[src/rtl/fp_operand_loader.sv]
// Operand-entry front end for the FP adder: builds two IEEE-754 singles from
// debounced byte entries and presents them with a valid/ack handshake.

module fp_btn_cond #(
    parameter int DEBOUNCE_CYCLES = 50000,
    parameter int SYNC_STAGES     = 2
) (
    input  logic clk,
    input  logic reset,
    input  logic btn_i,
    output logic pulse_o
);
    localparam int CW = (DEBOUNCE_CYCLES > 2) ? $clog2(DEBOUNCE_CYCLES) : 1;
    localparam logic [CW-1:0] CNT_LAST = CW'(DEBOUNCE_CYCLES - 1);

    logic [SYNC_STAGES-1:0] sync_q;
    logic [CW-1:0]          cnt_q;
    logic [CW-1:0]          cnt_d;
    logic                   deb_q;
    logic                   deb_d;
    logic                   deb_dly_q;
    logic                   sync_s;

    assign sync_s  = sync_q[SYNC_STAGES-1];
    assign pulse_o = deb_q & ~deb_dly_q;

    // Debounced level follows the synchronized input only after a full run of disagreement
    always_comb begin
        cnt_d = cnt_q;
        deb_d = deb_q;
        if (sync_s == deb_q) begin
            cnt_d = '0;
        end else if (cnt_q == CNT_LAST) begin
            deb_d = sync_s;
            cnt_d = '0;
        end else begin
            cnt_d = cnt_q + {{(CW-1){1'b0}}, 1'b1};
        end
    end

    // Synchronizer, debounce counter and edge-detect history
    always_ff @(posedge clk) begin
        if (reset) begin
            sync_q    <= '0;
            cnt_q     <= '0;
            deb_q     <= 1'b0;
            deb_dly_q <= 1'b0;
        end else begin
            sync_q    <= {sync_q[SYNC_STAGES-2:0], btn_i};
            cnt_q     <= cnt_d;
            deb_q     <= deb_d;
            deb_dly_q <= deb_q;
        end
    end
endmodule

module fp_operand_loader #(
    parameter int DEBOUNCE_CYCLES = 50000,
    parameter int SYNC_STAGES     = 2
) (
    input  logic        clk,
    input  logic        reset,
    input  logic [7:0]  sw,
    input  logic        btn_load,
    input  logic        btn_clear,
    input  logic        op_ack,
    output logic [31:0] n0,
    output logic [31:0] n1,
    output logic        op_valid,
    output logic        op_special,
    output logic [3:0]  leds
);
    typedef enum logic [1:0] {
        ST_LOAD_A = 2'd0,
        ST_LOAD_B = 2'd1,
        ST_READY  = 2'd2
    } state_t;

    state_t      state_q, state_d;
    logic [1:0]  idx_q, idx_d;
    logic [31:0] stage_a_q, stage_a_d;
    logic [31:0] stage_b_q, stage_b_d;
    logic [31:0] n0_q, n0_d;
    logic [31:0] n1_q, n1_d;
    logic        op_valid_q, op_valid_d;
    logic        op_special_q, op_special_d;
    logic [3:0]  leds_q, leds_d;
    logic        load_pulse_s;
    logic        clear_pulse_s;

    function automatic logic [31:0] put_byte(input logic [31:0] word,
                                             input logic [1:0]  idx,
                                             input logic [7:0]  b);
        logic [31:0] r;
        r = word;
        case (idx)
            2'd0:    r[31:24] = b;
            2'd1:    r[23:16] = b;
            2'd2:    r[15:8]  = b;
            default: r[7:0]   = b;
        endcase
        return r;
    endfunction

    // Zero/denormal or Inf/NaN exponent
    function automatic logic is_special(input logic [31:0] x);
        return (x[30:23] == 8'hFF) || (x[30:23] == 8'h00);
    endfunction

    fp_btn_cond #(.DEBOUNCE_CYCLES(DEBOUNCE_CYCLES), .SYNC_STAGES(SYNC_STAGES)) u_load_cond (
        .clk     (clk),
        .reset   (reset),
        .btn_i   (btn_load),
        .pulse_o (load_pulse_s)
    );

    fp_btn_cond #(.DEBOUNCE_CYCLES(DEBOUNCE_CYCLES), .SYNC_STAGES(SYNC_STAGES)) u_clear_cond (
        .clk     (clk),
        .reset   (reset),
        .btn_i   (btn_clear),
        .pulse_o (clear_pulse_s)
    );

    // State register plus staged operands and registered outputs
    always_ff @(posedge clk) begin
        if (reset) begin
            state_q      <= ST_LOAD_A;
            idx_q        <= 2'd0;
            stage_a_q    <= 32'd0;
            stage_b_q    <= 32'd0;
            n0_q         <= 32'd0;
            n1_q         <= 32'd0;
            op_valid_q   <= 1'b0;
            op_special_q <= 1'b0;
            leds_q       <= 4'd0;
        end else begin
            state_q      <= state_d;
            idx_q        <= idx_d;
            stage_a_q    <= stage_a_d;
            stage_b_q    <= stage_b_d;
            n0_q         <= n0_d;
            n1_q         <= n1_d;
            op_valid_q   <= op_valid_d;
            op_special_q <= op_special_d;
            leds_q       <= leds_d;
        end
    end

    // Next-state: clear wins over everything; n0/n1/op_special only change on a completed entry
    always_comb begin
        state_d      = state_q;
        idx_d        = idx_q;
        stage_a_d    = stage_a_q;
        stage_b_d    = stage_b_q;
        n0_d         = n0_q;
        n1_d         = n1_q;
        op_valid_d   = op_valid_q;
        op_special_d = op_special_q;
        if (clear_pulse_s) begin
            state_d    = ST_LOAD_A;
            idx_d      = 2'd0;
            stage_a_d  = 32'd0;
            stage_b_d  = 32'd0;
            op_valid_d = 1'b0;
        end else begin
            case (state_q)
                ST_LOAD_A: begin
                    if (load_pulse_s) begin
                        stage_a_d = put_byte(stage_a_q, idx_q, sw);
                        idx_d     = idx_q + 2'd1;
                        if (idx_q == 2'd3) begin
                            state_d = ST_LOAD_B;
                        end else begin
                            state_d = ST_LOAD_A;
                        end
                    end else begin
                        state_d = ST_LOAD_A;
                    end
                end
                ST_LOAD_B: begin
                    if (load_pulse_s) begin
                        stage_b_d = put_byte(stage_b_q, idx_q, sw);
                        idx_d     = idx_q + 2'd1;
                        if (idx_q == 2'd3) begin
                            n0_d         = stage_a_q;
                            n1_d         = {stage_b_q[31:8], sw};
                            op_valid_d   = 1'b1;
                            op_special_d = is_special(stage_a_q) | is_special({stage_b_q[31:8], sw});
                            state_d      = ST_READY;
                        end else begin
                            state_d = ST_LOAD_B;
                        end
                    end else begin
                        state_d = ST_LOAD_B;
                    end
                end
                ST_READY: begin
                    if (op_ack) begin
                        op_valid_d = 1'b0;
                        state_d    = ST_LOAD_A;
                        idx_d      = 2'd0;
                        stage_a_d  = 32'd0;
                        stage_b_d  = 32'd0;
                    end else begin
                        state_d = ST_READY;
                    end
                end
                default: begin
                    state_d    = ST_LOAD_A;
                    idx_d      = 2'd0;
                    stage_a_d  = 32'd0;
                    stage_b_d  = 32'd0;
                    op_valid_d = 1'b0;
                end
            endcase
        end
    end

    // Progress LEDs are registered from the next-state values so they align with op_valid
    always_comb begin
        leds_d = {op_valid_d, (state_d == ST_LOAD_B), idx_d};
    end

    assign n0         = n0_q;
    assign n1         = n1_q;
    assign op_valid   = op_valid_q;
    assign op_special = op_special_q;
    assign leds       = leds_q;
endmodule

[config.mk]
export PLATFORM = asap7
export DESIGN_NAME = fp_operand_loader
export DESIGN_NICKNAME = d
export VERILOG_FILES = /design/src/rtl/fp_operand_loader.sv
export SDC_FILE = /design/constraint.sdc
export NUM_CORES = 1
export LEC_CHECK = 0
export CORE_MARGIN = 2
export CORE_UTILIZATION = 33
export CORNER = BC
export CTS_BUF_LIST = BUFx4_ASAP7_75t_R BUFx8_ASAP7_75t_R
export CTS_CLUSTER_DIAMETER = 15
export DETAILED_ROUTE_END_ITERATION = 8
export DONT_BUFFER_PORTS = 1
export MAX_ROUTING_LAYER = M5
export PLACE_DENSITY_LB_ADDON = 0.15
export RECOVER_POWER = 25
export SLEW_MARGIN = 40
export SYNTH_ARGS = -nofsm -noshare
export SYNTH_HDL_FRONTEND = slang
export SYNTH_SLANG_ARGS = --single-unit
[constraint.sdc]
# times in ps, capacitances in fF
create_clock -name clk -period 635 [get_ports clk]
set_clock_uncertainty 10 [all_clocks]
set_input_delay 63.5 -clock clk [delete_from_list [all_inputs] [get_ports clk]]
set_output_delay 63.5 -clock clk [all_outputs]
set_load 5 [all_outputs]
==> summary.txt, run 1 <==
CTS
  – Root Driver: BUFx4
  – Post-cts repair resize count: 0
  – Postcts setup bufs: 0
  – CTS buffer count: 17
  – TritonCTS clock tree: built
  – Clock buffer depth: 2
  – Post-CTS Hold Fix Bufs: 3
  – Reg clk slew, reported paths: approximately 15 ps
  – H-Tree Level Count: 4
  – Clock sinks: 166
  – Worst-Skew Late Latency: between 60 and 70 ps

Yosys
  – Synth cell types: 27
  – Post-synthesis compound-gate area fraction: 0.253
  – Top-area cell type share of the netlist area: 0.440
  – Area leader, netlist: DFFHQNx1
  – Cell Area, Synth: between 100 and 150 sq um
  – Post-synthesis simple-gate area fraction: 0.194
  – Largest family of logic cells by synthesized area: compound AO/OA/AOI/OAI gates
  – Mean Syn Cell Area: about 0.14 sq um
  – Gate Count Post-Synth: slightly below 800
  – Synth Net Count: about 800
  – Xor/xnor cell area share of the yosys netlist: 0.0146
  – Number of synthesized register bits: ~170
  – Register area share after synthesis: 0.440
  – Adder-cell share of the synthesized area: 0
  – Synth top area cells: DFFHQNx1, AOI211x1, AND3x1
  – Yosys warns: 1

Timing
  – Peak Freq: 2.84 GHz
  – Rel. slew slack: 0.419
  – Post-layout min period: roughly 350 ps
  – Count of final setup violators: 0
  – Total negative slack: 0 ps
  – Slew Limit Fails: 0
  – Final period util: 0.554
  – Final Hold Fails: 0
  – Final Hold Slack: approximately 4.4 ps
  – Tightest Pin Transition: about 190 ps
  – RSZ-0062 raised after global routing: no

Global route
  – Vias in the first global route: roughly 6,300
  – Total grt overflow: 0
  – Overall Global Routing Usage: 0.0710
  – Pin count of the biggest net entering global routing: 70
  – First-pass GRT wire length: 3.49 mm

Layout
  – Ant diodes: 0
  – Area grow syn2layout: 4.28%
  – Fin cells: 903
  – Commonest cells after routing, fill and taps aside: DFFHQNx1, INVx1, AND3x1, AOI211x1, OA211x2
  – Share of layout cells above drive strength 1: 0.207
  – Most common cell after layout, fill and taps aside: DFFHQNx1
  – Final instance area: around 110 sq um
  – Final #Nets: just under 800

Worst setup path
  – CP peak stage delay: 91 ps
  – Nature of the critical path endpoint: flip-flop
  – Critical Path Start: state_q[1]
  – R2R Path Start: state_q[1]
  – Worst-path cell chain: INVx1 -> AND3x1 -> NOR3x1 -> OA211x2
  – Max stage delay cell, worst path: DFFHQNx1
  – Crit. path cell count: 4
  – Worst EP required: between 600 and 700 ps
  – Register-to-Register Setup Slack: about 280 ps
  – Type of origin of the critical path: flip-flop
  – Buf+Inv Stages, Crit Path: 1
  – Crit-path leading delay family: simple AND/OR/NAND/NOR gates
  – Arrival time worst endpoint: ~400 ps
  – R2r endpoint: stage_a_q[12]
  – CP Class: reg2reg
  – CP endpoint: stage_a_q[12]
  – R2R cell count: 4
  – Worst-path fanout max: 29

Placed design
  – Placer Congestion: just under 0.6
  – Port buffer count: 0
  – Dpl cell area: between 100 and 150 sq um
  – Post-DP HPWL: ~1.6 mm
  – # placed instances: between 800 and 900

Drt
  – DR iter-0 viols: 204
  – # DRC: 0
  – Pre-antenna DRT Iters: 4
  – Total Wirelength: around 2.3 mm
  – Routed via count: approximately 6,700
  – Vias/cell: roughly 7.5
  – WL/cell: ~2.5 um
  – Post-route ant nets: 0

Pwr
  – Pwr per Cell Area: just over 6000 mW/mm^2
  – Worst VDD drop: ~1400 uV
  – Pleak: between 60 and 70 nW

Floorplan
  – Die width: about 22 um
  – Die Ht: 22.3 um
  – I/O pins: 83
  – Initial core utilization: 0.334
  – Area of the core: about 330 sq um
  – Total die area: 495 sq um
  – Core Rows: 67

Min path
  – Worst hold path type: in2reg

Run status
  – Outcome: completed

Job
  – Max-Cap Viols: 0
flip-flops by register name, summed over array words and instances (netlist names):
| signal | cells |
|---|---|
| op_valid | 1 |
| u_clear_cond.cnt_q | 16 |
| u_load_cond.cnt_q | 16 |
| stage_b_q | 24 |
| u_load_cond.sync_q | 2 |
| leds | 2 |
| u_clear_cond.deb_q | 1 |
| u_load_cond.deb_dly_q | 1 |
| n0 | 32 |
| idx_q | 1 |
| n1 | 32 |
| stage_a_q | 32 |
| u_load_cond.deb_q | 1 |
| state_q | 1 |
| op_special | 1 |
| u_clear_cond.deb_dly_q | 1 |
| u_clear_cond.sync_q | 2 |
cell usage after synthesis (all sizes together):
master	n
NAND2	16
DFFHQN	166
XNOR2	5
OR4	47
NOR2	7
OR5	1
AO31	1
OA211	64
AND5	3
OR3	21
AND4	12
NOR3	5
INV	127
BUF	67
OA21	18
XOR2	5
AND2	11
AND3	99
AO21	6
OAI21	15
AOI211	88
OA31	3
OR2	5
power breakdown:
group | internal (mW) | switching [mW] | leakage, nW
clock | 0.139 | 0.159 | 3.59
sequential | 0.394 | 0.000487 | 27.4
combinational | 0.00334 | 0.00607 | 34.5
cells by family (layout without fill, tap and decap cells):
kind of cell,count (synthesis),in the layout
AO/OA/AOI/OAI,195,195
buffers and inverters,194,171
AND/OR/NAND/NOR,227,227
XOR/XNOR,10,10
flip-flops,166,166
metal layers:
layer	routed length (um)	part of all wire	vias up	global-route usage
M7	0	0	-	-
M5	91	0.040	0	0.0199
M1	-	-	2727	-
M2	948	0.42	3699	0.120
M3	1060	0.47	237	0.104
M4	151	0.067	78	0.0225
M6	0	0	0	-
metrics by stage:
stage / total power, mW / util / setup slack (ps)
final: 0.702 / 0.348 / 283
after CTS: 0.708 / 0.346 / 289
after floorplan: 0.421 / - / 426
after detailed placement: 0.416 / 0.332 / 283
after global placement: 0.416 / 0.332 / 290
after global routing: 0.719 / 0.348 / 271
how the worst min path moves through the flow:
| stage | from | to | slack [ps] | depth (start not counted) |
|---|---|---|---|---|
| 2_1_floorplan | u_clear_cond.sync_q[0] | u_clear_cond.sync_q[1] | 23 | 1 |
| 3_3_place_gp | u_clear_cond.sync_q[0] | u_clear_cond.sync_q[1] | 23 | 1 |
| 3_5_place_dp | u_load_cond.sync_q[0] | u_load_cond.sync_q[1] | 24 | 1 |
| 4_1_cts | btn_clear | u_clear_cond.sync_q[0] | 0.6 | 2 |
| 5_1_grt | btn_load | u_load_cond.sync_q[0] | 0.3 | 2 |
| 6_report | btn_load | u_load_cond.sync_q[0] | 4 | 2 |
layout make-up:
| type | count | area, sq um |
|---|---|---|
| Clock inverter | 14 | 1.44 |
| Clock buffer | 18 | 3.08 |
| Sequential cell | 166 | 48.4 |
| Multi-Input combinational cell | 432 | 50.9 |
| Fill cell | 1555 | 215 |
| Timing Repair Buffer | 12 | 1.40 |
| Inverter | 127 | 5.57 |
| Tap cell | 134 | 3.91 |
Power figures use the tool's default switching activity.
==> run 2, diff against run 1 <==
Clock period 635 ps to 350 ps, I/O delays scaled along.
==> run 2 against run 1 <==
Sequential power grew 81%. Clock power grew 89%. Flip-flop and latch count is the same. Die area is the same. Total power grew 87%. Final cell count grew 3.9%. Routed wire length grew 4.8%. Non-clock buffer count grew 35. Worst setup slack lost 190 ps. Global-route usage grew 0.16 points. Via count grew 3.7%. Largest power group unchanged. Highest routed layer unchanged.
==> summary.txt, run 2 (same netlist as run 1, synthesis figures left out) <==
Layout
  – Ant diodes: 0 (unchanged)
  – Multi-input logic area: 50.9 sq um (unchanged)
  – Layout fillers: 1,539 (-1.0%)
  – Final #Nets: 804 (+4.6%)
  – Area grow syn2layout: 6.60%
  – Commonest cells after routing, fill and taps aside: DFFHQNx1, INVx1, AND3x1, AOI211x1, OA211x2
  – Share of layout cells above drive strength 1: 0.241 (+0.0345)
  – Most common cell after layout, fill and taps aside: DFFHQNx1
  – Seq. cell area: 48.4 sq um (unchanged)

Min path
  – Worst hold path type: in2reg
  – Hold path depth: 4 (+2)
  – Worst Min Path Start: sw[6]

Worst setup path
  – R2R cell count: 5 (+1)
  – Type of origin of the critical path: flip-flop
  – Nature of the critical path endpoint: flip-flop
  – CP Class: reg2reg
  – Arrival time worst endpoint: 300 ps (-98 ps)
  – Worst EP required: 392 ps (-289 ps)
  – R2R Path Start: u_clear_cond.deb_q
  – Worst-path fanout max: 20 (-31%)
  – Critical Path Start: u_clear_cond.deb_q

Timing
  – Slew Limit Fails: 0 (unchanged)
  – Final Hold Fails: 0 (unchanged)
  – Rel. slew slack: 0.410 (-0.00970)
  – Final period util: 0.737 (+0.182)
  – Total negative slack: 0 ps (unchanged)
  – RSZ-0062 raised after global routing: no
  – Peak Freq: 3.88 GHz (+37%)
  – Count of final setup violators: 0 (unchanged)
  – Post-layout min period: 258 ps (-94.3 ps)
  – Tightest Pin Transition: 189 ps (+3.10 ps)

Floorplan
  – I/O pins: 83 (unchanged)
  – Total die area: 495 sq um (unchanged)
  – Die Ht: 22.3 um (unchanged)
  – Core Rows: 67 (unchanged)
  – Area of the core: 329 sq um (unchanged)
  – Die width: 22.3 um (unchanged)
  – Initial core utilization: 0.334 (unchanged)

Drt
  – Vias/cell: 7.45 (-0.19%)
  – Routed via count: 6,989 (+3.7%)
  – WL/cell: 2.52 um (+0.92%)
  – # DRC: 0 (unchanged)
  – Post-route ant nets: 0 (unchanged)
  – Total Wirelength: 2.37 mm (+4.8%)
  – Pre-antenna DRT Iters: 4 (unchanged)
  – DR iter-0 viols: 154 (-25%)

Placed design
  – Placer Congestion: 0.584 (about the same)
  – Port buffer count: 0 (unchanged)
  – Post-DP HPWL: 1.64 mm (+0.85%)

Pwr
  – Pwr per Cell Area: 11,200 mW/mm^2 (+82%)
  – Tot Pwr: 1.31 mW (+87%)
  – Pleak: 67.2 nW (+2.7%)
  – Worst VDD drop: 3130 uV (+120%)

CTS
  – TritonCTS clock tree: built
  – Root Driver: BUFx4
  – CTS buffer count: 17 (unchanged)
  – H-Tree Level Count: 4 (unchanged)
  – Worst-Skew Late Latency: 62 ps (about the same)
  – Reg clk slew, reported paths: 17 ps (+2 ps)
  – Clock buffer depth: 2 (unchanged)
  – Clock sinks: 166 (unchanged)

Global route
  – First-pass GRT wire length: 3.58 mm (+2.7%)
  – Vias in the first global route: 6,441 (+2.7%)
  – Overall Global Routing Usage: 0.0726 (+0.00158)
  – Pin count of the biggest net entering global routing: 69 (-1.4%)
  – Total grt overflow: 0 (unchanged)

Job
  – Max-Cap Viols: 0 (unchanged)

Run status
  – Outcome: completed
==> run 2: cell types whose count changed in the layout (fill, tap and decap cells not counted), sizes merged <==
cell	previous run	this run
BUF	30	67
INV	140	138
==> run 2: path summary, 6_finish.rpt <==
path | endpoint | slack, ps
max | n1[12] | 92
min | n1[6] | 6
max reg2reg | n1[12] | 92
min reg2reg | u_clear_cond.sync_q[1] | 24
==> run 2: layout make-up <==
class                           instances  area share
Multi-Input combinational cell        432       0.434
Sequential cell                       166       0.413
Inverter                              127      0.0475
Tap cell                              134      0.0333
Timing Repair Buffer                   47      0.0320
Clock buffer                           20      0.0286
Clock inverter                         12      0.0117
==> run 2: power by group <==
| part | switching [mW] | internal, mW |
|---|---|---|
| registers | 0.000915 | 0.714 |
| clock network | 0.291 | 0.271 |
| logic | 0.0214 | 0.0107 |
| total | 0.313 | 0.996 |
==> run 2: layer usage <==
metal | part of all wire | wire length, um | track usage
M2 | 0.44 | 1030 | 0.128
M6 | 0 | 0 | -
M4 | 0.058 | 136 | 0.0189
M3 | 0.48 | 1130 | 0.108
M7 | 0 | 0 | -
M5 | 0.030 | 70 | 0.0166
==> run 2: what timing repair did <==
| item | in CTS | in global routing |
|---|---|---|
| hold buffers | 34 | 2 |
| setup buffers | 0 | 0 |
| endpoints found under the hold margin | 99 | 13 |
==> run 2: metrics by stage <==
stage                     hold WS, ps  worst slack (ps)  area (sq um)  std cells  utilization
after global placement           23.7               101           110        867        0.333
after detailed placement         24.8              96.8           110        867        0.333
final                            5.91              92.2           117        938        0.356
after CTS                       0.308              98.3           117        933        0.355
after global routing            0.133              82.4           117        938        0.356
after floorplan                  22.8               141           110        792            -
==> run 2: worst max-delay path, stage by stage, from the launching register on <==
cell and delay [ps]:
DFFHQNx1 45, INVx1 17, NAND2x1 42, NAND2x2 54, BUFx3 38, AOI211x1 25
==> run 3, diff against run 2 <==
Clock period 350 ps to 240 ps, I/O delays scaled along.
==> run 3 against run 2 <==
The flow now finishes with violations (hold timing). Worst setup slack worse by 80 ps. Register-to-register slack worse by 80 ps. Hold slack lost 6.7 ps. Clock-buffer cell count down 1. Utilization grew 0.50 points. Highest routed layer unchanged.
==> summary.txt, run 3 (same netlist as run 1, synthesis figures left out) <==
Layout
  – Commonest cells after routing, fill and taps aside: DFFHQNx1, INVx1, AND3x1, AOI211x1, OA211x2
  – Layout fillers: 1,519 (-1.3%)
  – Most common cell after layout, fill and taps aside: DFFHQNx1
  – Final #Nets: 829 (+3.1%)
  – Ant diodes: 0 (unchanged)
  – Final Util: 0.361 (+0.00500)
  – Share of layout cells above drive strength 1: 0.264 (+0.0229)
  – Area grow syn2layout: 8.10%

Worst setup path
  – Worst EP required: 282 ps (-111 ps)
  – Max stage delay cell, worst path: DFFHQNx1
  – Arrival time worst endpoint: 269 ps (-31 ps)
  – R2R cell count: 5 (unchanged)
  – CP peak stage delay: 53 ps (about the same)
  – R2r endpoint: n0[18]
  – Register-to-Register Setup Slack: 12 ps (-80 ps)
  – Type of origin of the critical path: flip-flop
  – R2R Path Start: u_load_cond.deb_q
  – Nature of the critical path endpoint: flip-flop
  – Buf+Inv Stages, Crit Path: 2 (unchanged)
  – Worst-path cell chain: INVx1 -> AND5x2 -> NAND2x2 -> BUFx6f -> AOI211x1
  – Crit-path leading delay family: flip-flops
  – Worst-path fanout max: 45 (+130%)
  – CP Class: reg2reg

Timing
  – Count of final setup violators: 0 (unchanged)
  – Final Hold Fails: 1 (+1)
  – Final Hold Slack: -0.749 ps (-6.65 ps)
  – Final period util: 0.948 (+0.212)
  – Rel. slew slack: 0.239 (-0.170)
  – Total negative slack: 0 ps (unchanged)
  – Tightest Pin Transition: 243 ps (+54.5 ps)
  – Post-layout min period: 228 ps (-30.3 ps)
  – Slew Limit Fails: 0 (unchanged)
  – RSZ-0062 raised after global routing: no
  – Peak Freq: 4.39 GHz (+13%)

Drt
  – Routed length on M3: 1.13 mm (about the same)
  – WL/cell: 2.43 um (-3.6%)
  – M4 routed WL: 115 um (-15%)
  – DR iter-0 viols: 162 (+5.2%)
  – Post-route ant nets: 0 (unchanged)
  – # DRC: 0 (unchanged)
  – Routed via count: 7,128 (+2.0%)
  – Vias/cell: 7.40 (-0.66%)
  – Pre-antenna DRT Iters: 4 (unchanged)
  – M2 wire length: 1.01 mm (-1.9%)
  – Total Wirelength: 2.34 mm (-1.1%)

Pwr
  – Pleak: 69.2 nW (+3.0%)
  – Reg power frac: 0.548 (+0.002)
  – Tot Pwr: 1.90 mW (+45%)
  – Worst VDD drop: 4090 uV (+31%)
  – Pwr per Cell Area: 16,000 mW/mm^2 (+43%)
  – Switching Share: 0.240 (+0.000987)
  – Clock share of power: 0.426 (-0.003)
  – Switching power: 0.457 mW (+46%)
  – Internal cell power: 1.45 mW (+45%)
  – Comb power frac: 0.026 (about the same)

CTS
  – Reg clk slew, reported paths: 18 ps (about the same)
  – Clock sinks: 166 (unchanged)
  – Root Driver: BUFx4
  – CTS buffer count: 17 (unchanged)
  – TritonCTS clock tree: built
  – Worst-Skew Late Latency: 61 ps (about the same)
  – Postcts setup bufs: 0 (unchanged)
  – Clock buffer depth: 2 (unchanged)
  – H-Tree Level Count: 4 (unchanged)

Global route
  – Pin count of the biggest net entering global routing: 69 (unchanged)
  – Overall Global Routing Usage: 0.0737 (+0.00110)
  – Total grt overflow: 0 (unchanged)
  – First-pass GRT wire length: 3.63 mm (+1.3%)
  – Vias in the first global route: 6,500 (+0.92%)

Run status
  – Failing checks: hold timing
  – Outcome: finished with violations

Placed design
  – Port buffer count: 0 (unchanged)
  – Placer Congestion: 0.623 (+6.6%)
  – Post-DP HPWL: 1.68 mm (+2.4%)

Floorplan
  – Core Rows: 67 (unchanged)
  – Die width: 22.3 um (unchanged)
  – Die Ht: 22.3 um (unchanged)
  – Initial core utilization: 0.334 (unchanged)
  – Total die area: 495 sq um (unchanged)
  – Area of the core: 329 sq um (unchanged)
  – I/O pins: 83 (unchanged)

Min path
  – Worst Min Path Start: reset
  – Worst Hold End: u_load_cond.cnt_q[1]
  – Worst hold path type: in2reg
  – Hold path depth: 4 (unchanged)

Job
  – Max-Cap Viols: 0 (unchanged)
[run 3: cell count changes in the layout (fill, tap and decap cells not counted)]
cell	previous run	this run
INVx4	5	2
INVx2	1	3
CKINVDCx5p33	1	0
BUFx4	2	1
INVx5	3	6
BUFx6f	3	2
BUFx3	7	18
BUFx2	37	52
[run 3: worst reg2reg max path, stage delays in order (launching register included)]
cell and delay [ps]:
DFFHQNx1 53, INVx1 27, AND5x2 29, NAND2x2 12, BUFx6f 23, AOI211x1 66
[run 3: how the worst max path moves through the flow]
stage	startpoint	endpoint	slack (ps)	cells past startpoint
2_1_floorplan	u_clear_cond.cnt_q[0]	u_clear_cond.cnt_q[14]	31	6
3_3_place_gp	u_load_cond.cnt_q[0]	u_load_cond.cnt_q[13]	21	4
3_5_place_dp	u_load_cond.cnt_q[0]	u_load_cond.cnt_q[13]	16	4
4_1_cts	u_load_cond.cnt_q[0]	u_load_cond.cnt_q[14]	20	4
5_1_grt	u_load_cond.deb_q	n0[19]	5	5
6_report	u_load_cond.deb_q	n0[18]	12	5
[run 3: what timing repair did]
action                                 in CTS  in global routing
setup endpoints to repair                   0                  0
hold buffers                               50                  0
endpoints found under the hold margin     103                  0
[run 3: per-layer routing]
metal / GRT usage / vias to the layer above / part of all wire
M5: 0.0197 / 0 / 0.036
M6: - / 0 / 0
M7: - / - / 0
M4: 0.0157 / 72 / 0.049
M3: 0.110 / 259 / 0.48
M1: - / 2847 / -
M2: 0.130 / 3950 / 0.43
[run 3: cell type report]
cell class	instances	area (sq um)	share of cell area
sequential	166	48.4	0.407
tap	134	3.91	0.0329
clock inverter	13	1.21	0.0102
timing repair buffer	72	5.66	0.0476
multi-input combinational	432	50.9	0.428
inverter	127	5.57	0.0468
clock buffer	19	3.25	0.0273
[run 3: through the flow]
stage	cells	area, sq um	worst slack, ps
after floorplan	792	110	31.0
after global placement	880	111	21.2
after detailed placement	880	111	15.7
after CTS	962	119	20.2
after global routing	963	119	4.82
final	963	119	12.5
[run 3: power groups by stage]
stage / logic [mW] / clock network (mW) / registers (mW)
global route: 0.0513 / 0.854 / 1.04
detailed placement: 0.0236 / 0 / 1.08
finish: 0.0486 / 0.811 / 1.04
floorplan: 0.0329 / 0 / 1.08
global placement: 0.0234 / 0 / 1.08
CTS: 0.0497 / 0.823 / 1.04
